[src/rtl/dog_hit_detect_pkg.sv]
// Shared game constants for the dog sprite box and ground line, plus the
// dog hit FSM state type used by dog_hit_detect.
package dog_hit_detect_pkg;

  localparam int unsigned DOG_X    = 880;
  localparam int unsigned DOG_Y    = 430;
  localparam int unsigned DOG_W    = 140;
  localparam int unsigned DOG_H    = 151;
  localparam int unsigned GROUND_Y = DOG_Y + DOG_H;

  localparam int unsigned COORD_W = 11;
  localparam int unsigned SUM_W   = 12;

  typedef enum logic {
    ARMED   = 1'b0,
    LOCKOUT = 1'b1
  } dog_state_e;

  // Half-open box overlap of a projectile box against the dog box, all at 12 bits.
  function automatic logic box_overlap(input logic [COORD_W-1:0] px,
                                       input logic [COORD_W-1:0] py,
                                       input logic [SUM_W-1:0]   pw,
                                       input logic [SUM_W-1:0]   ph);
    logic [SUM_W-1:0] px_w;
    logic [SUM_W-1:0] py_w;
    px_w = {1'b0, px};
    py_w = {1'b0, py};
    return (px_w < SUM_W'(DOG_X + DOG_W)) && ((px_w + pw) > SUM_W'(DOG_X)) &&
           (py_w < SUM_W'(DOG_Y + DOG_H)) && ((py_w + ph) > SUM_W'(DOG_Y));
  endfunction

endpackage

[src/rtl/dog_hit_detect_frame_tick_gen.sv]
// Frame tick generator: one-cycle pulse in the first cycle vblnk is seen
// high after being low.
module frame_tick_gen (
  input  logic clk,
  input  logic rst,
  input  logic vblnk,
  output logic tick
);

  logic vblnk_q;
  logic vblnk_d;

  always_comb begin
    vblnk_d = vblnk;
  end

  always_ff @(posedge clk) begin
    if (rst) begin
      vblnk_q <= 1'b0;
    end else begin
      vblnk_q <= vblnk_d;
    end
  end

  assign tick = vblnk & ~vblnk_q;

endmodule

[src/rtl/dog_hit_detect.sv]
// Per-frame cat projectile vs dog box hit detector with frame lockout.
// Optional miss reporting (proj_miss) is enabled by DOG_HIT_MISS_REPORT_EN.
module dog_hit_detect
  import dog_hit_detect_pkg::*;
#(
  parameter int unsigned PROJ_W         = 24,
  parameter int unsigned PROJ_H         = 24,
  parameter int unsigned LOCKOUT_FRAMES = 30,
  parameter int unsigned HIT_CNT_W      = 4
) (
  input  logic                 clk,
  input  logic                 rst,
  input  logic                 vblnk,
  input  logic [10:0]          proj_x,
  input  logic [10:0]          proj_y,
  input  logic                 proj_valid,
  output logic                 hit_dog,
  output logic                 proj_kill,
  output logic [HIT_CNT_W-1:0] hit_count,
  output logic                 locked
`ifdef DOG_HIT_MISS_REPORT_EN
  ,
  output logic                 proj_miss
`endif
);

  localparam int unsigned CNT_W = (LOCKOUT_FRAMES > 1) ? $clog2(LOCKOUT_FRAMES + 1) : 1;
  localparam logic [CNT_W-1:0] CNT_INIT = CNT_W'(LOCKOUT_FRAMES);
  localparam logic [SUM_W-1:0] PW = SUM_W'(PROJ_W);
  localparam logic [SUM_W-1:0] PH = SUM_W'(PROJ_H);

  logic tick;

  frame_tick_gen u_tick (
    .clk   (clk),
    .rst   (rst),
    .vblnk (vblnk),
    .tick  (tick)
  );

  logic [COORD_W-1:0]   snap_x_q, snap_x_d;
  logic [COORD_W-1:0]   snap_y_q, snap_y_d;
  logic                 snap_vld_q, snap_vld_d;
  logic                 stb_q, stb_d;
  logic                 eval_q, eval_d;
  logic                 hit_q, hit_d;
  logic                 kill_q, kill_d;
  logic                 miss_q, miss_d;
  dog_state_e           state_q, state_d;
  logic [CNT_W-1:0]     cnt_q, cnt_d;
  logic [HIT_CNT_W-1:0] hit_cnt_q, hit_cnt_d;
  logic                 overlap;

  always_comb begin
    snap_x_d   = tick ? proj_x : snap_x_q;
    snap_y_d   = tick ? proj_y : snap_y_q;
    snap_vld_d = tick ? proj_valid : snap_vld_q;
    stb_d      = tick;
    eval_d     = tick & (state_q == ARMED);

    overlap = box_overlap(snap_x_q, snap_y_q, PW, PH);
    hit_d   = stb_q & eval_q & snap_vld_q & overlap;
`ifdef DOG_HIT_MISS_REPORT_EN
    miss_d  = stb_q & snap_vld_q & ~hit_d &
              (({1'b0, snap_y_q} + PH) >= SUM_W'(GROUND_Y));
`else
    miss_d  = 1'b0;
`endif
    kill_d  = hit_d | miss_d;

    state_d   = state_q;
    cnt_d     = cnt_q;
    hit_cnt_d = hit_cnt_q;
    case (state_q)
      ARMED: begin
        if (hit_d) begin
          state_d = LOCKOUT;
          cnt_d   = CNT_INIT;
          if (hit_cnt_q != '1) begin
            hit_cnt_d = hit_cnt_q + 1'b1;
          end
        end
      end
      LOCKOUT: begin
        // A counter of 1 reaches zero on this tick; 0 only occurs with LOCKOUT_FRAMES=0.
        if (tick) begin
          if (cnt_q <= CNT_W'(1)) begin
            cnt_d   = '0;
            state_d = ARMED;
          end else begin
            cnt_d = cnt_q - 1'b1;
          end
        end
      end
      default: state_d = ARMED;
    endcase
  end

  always_ff @(posedge clk) begin
    if (rst) begin
      snap_x_q   <= '0;
      snap_y_q   <= '0;
      snap_vld_q <= 1'b0;
      stb_q      <= 1'b0;
      eval_q     <= 1'b0;
      hit_q      <= 1'b0;
      kill_q     <= 1'b0;
      miss_q     <= 1'b0;
      state_q    <= ARMED;
      cnt_q      <= '0;
      hit_cnt_q  <= '0;
    end else begin
      snap_x_q   <= snap_x_d;
      snap_y_q   <= snap_y_d;
      snap_vld_q <= snap_vld_d;
      stb_q      <= stb_d;
      eval_q     <= eval_d;
      hit_q      <= hit_d;
      kill_q     <= kill_d;
      miss_q     <= miss_d;
      state_q    <= state_d;
      cnt_q      <= cnt_d;
      hit_cnt_q  <= hit_cnt_d;
    end
  end

  assign hit_dog   = hit_q;
  assign proj_kill = kill_q;
  assign hit_count = hit_cnt_q;
  assign locked    = (state_q == LOCKOUT);
`ifdef DOG_HIT_MISS_REPORT_EN
  assign proj_miss = miss_q;
`else
  logic unused_miss;
  assign unused_miss = miss_q;
`endif

endmodule

[config.mk]
export PLATFORM = asap7
export DESIGN_NAME = dog_hit_detect
export DESIGN_NICKNAME = d
export VERILOG_FILES = /design/src/rtl/dog_hit_detect_pkg.sv /design/src/rtl/dog_hit_detect_frame_tick_gen.sv /design/src/rtl/dog_hit_detect.sv
export SDC_FILE = /design/constraint.sdc
export NUM_CORES = 1
export LEC_CHECK = 0
export ABC_CLOCK_PERIOD_IN_PS = 190
export BUFFER_PORTS_ARGS = -buffer_cell BUFx2_ASAP7_75t_R
export CORE_UTILIZATION = 40
export CORNER = BC
export DETAILED_ROUTE_END_ITERATION = 10
export PLACE_DENSITY = 0.73
export SLEW_MARGIN = 25
export SYNTH_ARGS = -nofsm -noshare
export SYNTH_HDL_FRONTEND = slang
export SYNTH_SLANG_ARGS = --single-unit
[constraint.sdc]
# times in ps, capacitances in fF
create_clock -name clk -period 190 [get_ports clk]
set_input_delay 19 -clock clk [delete_from_list [all_inputs] [get_ports clk]]
set_output_delay 19 -clock clk [all_outputs]
set_load 2 [all_outputs]
==> results.json <==
{
  "status": "completed",
  "final.setup.tns_ps": 0,
  "skew_ps": 4.587,
  "fin_ws_ps": 2.467,
  "first_iter_violations": 60,
  "multi_input_area_um2": 13.54,
  "p_leak_nw": 21.31,
  "synthFlopType": "DFFHQNx1",
  "arrival_ps": 226,
  "hold_path_class": "primary input to register",
  "synth_seq_cells": 37,
  "numCtsBuffers": 5,
  "via_per_inst": 6.152,
  "timing.reg2reg.setup_slack_ps": 2,
  "startpoint_type": "register",
  "die_height_um": 10.07,
  "ir_drop_mv": 7.857,
  "setup_viol": 0,
  "coreArea_um2": 62.58,
  "io_buffers": 32,
  "cp.depth": 5,
  "ioPinCount": 33,
  "synth_largest_area_cell": "DFFHQNx1",
  "slowest_delay_ps": 51,
  "wl_um": 464,
  "final-seq-area_um2": 10.79,
  "path_buf_inv": 0,
  "power_density_nw_per_um2": 21220,
  "cap_violations": 0,
  "max_freq_mhz": 5332,
  "ys_top_cells_by_area": "DFFHQNx1, OA211x2, NAND2x1",
  "syn_area_um2": 26.03,
  "crit_fanout": 5,
  "required_ps": 228,
  "critPathLaunch": "snap_y_q[4]$_SDFFE_PP0P_",
  "grt_pass1_vias": 1898,
  "initial_utilization_pct": 41.59,
  "grt_max_degree": 50,
  "first_pass_iters": 4,
  "row_count": 29,
  "totalPowerFinal_mw": 0.7229,
  "r2r_start": "snap_y_q[4]$_SDFFE_PP0P_",
  "slew_violations": 0,
  "path_cells": "AO211x2 -> NOR3x1 -> OR5x1 -> OR4x1 -> OA211x2",
  "yosysSeqAreaShare_pct": 41.46,
  "nNetsFinal": 283,
  "drc": 0,
  "syn_inst": 188,
  "dpl.hpwl_um": 318.7,
  "hold_viol_final": 0,
  "grt_pass1_wl_um": 786,
  "tritoncts": "done",
  "syn-mean-instance-area_um2": 0.1384,
  "synth_commonest_cells": "DFFHQNx1, NAND2x1, OA211x2",
  "synthesis.nets": 214,
  "synth_most_common_cell": "DFFHQNx1",
  "worst_pin_slew_ps": 74.39,
  "synth-async-reset-ratio_pct": 0,
  "grt_overflow_total": 0,
  "fill_cells": 325,
  "gp_congestion": 0.5309,
  "fp.dieW_um": 10.07,
  "r2r.worst_path.cells": 5,
  "globalRouteTotalUtil_pct": 6.035,
  "path_class": "register to register",
  "critical_path.top_delay_family": "simple AND/OR/NAND/NOR gates",
  "holdWs_ps": 4.200,
  "synth_warnings": 1,
  "antenna_cells": 0,
  "cts_sinks": 37,
  "period_share_pct": 98.70,
  "slew_headroom_pct": 76.75,
  "drtAntennaViolNets": 0,
  "clockBufferDepth": 2,
  "ys_types": 35,
  "end_kind": "register",
  "synth_top_area_share_pct": 41.46,
  "r2r-end": "hit_count[2]$_SDFFE_PP0P_",
  "clk_pin_slew_ps": 26,
  "pre_cts_ws_ps": -0.6820,
  "wl_per_cell_um": 1.468,
  "area.growth.synth_to_final_pct": 30.87,
  "rsz0062_at_grt": "true",
  "root_buffer": "BUFx2",
  "endpoint": "hit_count[2]$_SDFFE_PP0P_",
  "vias": 1944,
  "die-area_um2": 101.3,
  "hp-start": "vblnk",
  "htreeDepth": 2,
  "crit_slowest_cell": "DFFHQNx1",
  "clkLatencyLatePin_ps": 40,
  "drive_gt1_share_pct": 51.16,
  "period_minus_slack_ps": 187.5
}
-- tightest hold or removal path: stages --
cell and delay (ps):
BUFx2 11, BUFx2 13, AND2x2 14
-- per-stage QoR --
stage                     area [µm²]  cells  utilization (%)
after global routing           34.06    316            54.43
after CTS                      33.62    313            53.73
after global placement         30.49    280            48.72
final                          34.06    316            54.43
after detailed placement       30.49    280            48.72
after floorplan                26.03    188                -
-- per-layer routing --
metal	wire length, µm	vias to the layer above	global-route usage (%)
M2	182	1018	12.49
M3	223	87	11.82
M6	0	0	0
M1	-	817	-
M4	39	22	2.676
M7	0	-	0
M5	19	0	2.536
-- final cells by class --
type,count,area share (%)
clock buffer,8,3.853
inverter,12,1.627
multi-input combinational,125,39.77
sequential,37,31.68
tap,58,4.966
timing repair buffer,76,18.11
-- worst min path at each step --
stage	to	depth (start not counted)
finish	u_tick.vblnk_q$_SDFF_PP0_	3
detailed placement	u_tick.vblnk_q$_SDFF_PP0_	2
global route	u_tick.vblnk_q$_SDFF_PP0_	3
global placement	u_tick.vblnk_q$_SDFF_PP0_	2
CTS	u_tick.vblnk_q$_SDFF_PP0_	3
floorplan	u_tick.vblnk_q$_SDFF_PP0_	1
-- timing repair --
action / 4_1_cts / 5_1_grt
setup buffers: 0 / 3
setup endpoints to repair: 0 / 4
hold buffers: 25 / 0
gates resized for setup: 0 / 1
endpoints found under the hold margin: 26 / 0
-- report_power, final --
group / leakage (nW) / internal, mW / total, mW / switching [mW]
Sequential: 5.99 / 0.309 / 0.323 / 0.0139
Combinational: 14.1 / 0.0654 / 0.112 / 0.0468
Clock: 1.17 / 0.182 / 0.288 / 0.106
-- cell families (layout without fill, tap and decap cells) --
logic type / after synthesis / count (layout) / share of synthesized area (%)
flip-flops: 37 / 37 / 41.46
XOR/XNOR: 2 / 2 / 1.232
AO/OA/AOI/OAI: 51 / 51 / 23.42
buffers and inverters: 26 / 96 / 7.171
AND/OR/NAND/NOR: 72 / 72 / 26.72
-- placed cells by master (no fill, tap or decap) --
cell type  count
AO32x1         1
OR4x1          5
AND5x1         3
NAND3x1        1
OR3x1          6
AOI22x1        1
AO211x2        1
AND2x2         4
OAI21x1        3
OR4x2          3
XOR2x2         1
AND4x2         1
INVx2          2
AND3x1         2
AO22x2         1
NOR2x1         8
AO21x1         7
OA21x2         2
AND4x1         5
BUFx2         63
DFFHQNx1      37
AO31x2         1
NAND2x1       28
OR5x1          2
NOR3x1         2
BUFx24         3
BUFx3         18
XNOR2x2        1
AO21x2         1
OA211x2       27
OA31x2         1
AOI21x1        5
INVx1         10
AND5x2         1
OR2x2          1
-- sequential cells by signal, summed over array words and instances (netlist names) --
name / cells
cnt_q: 5
locked: 1
eval_q: 1
u_tick.vblnk_q: 1
stb_q: 1
hit_count: 4
proj_kill: 1
snap_x_q: 11
snap_y_q: 11
snap_vld_q: 1
Power figures use the tool's default switching activity.
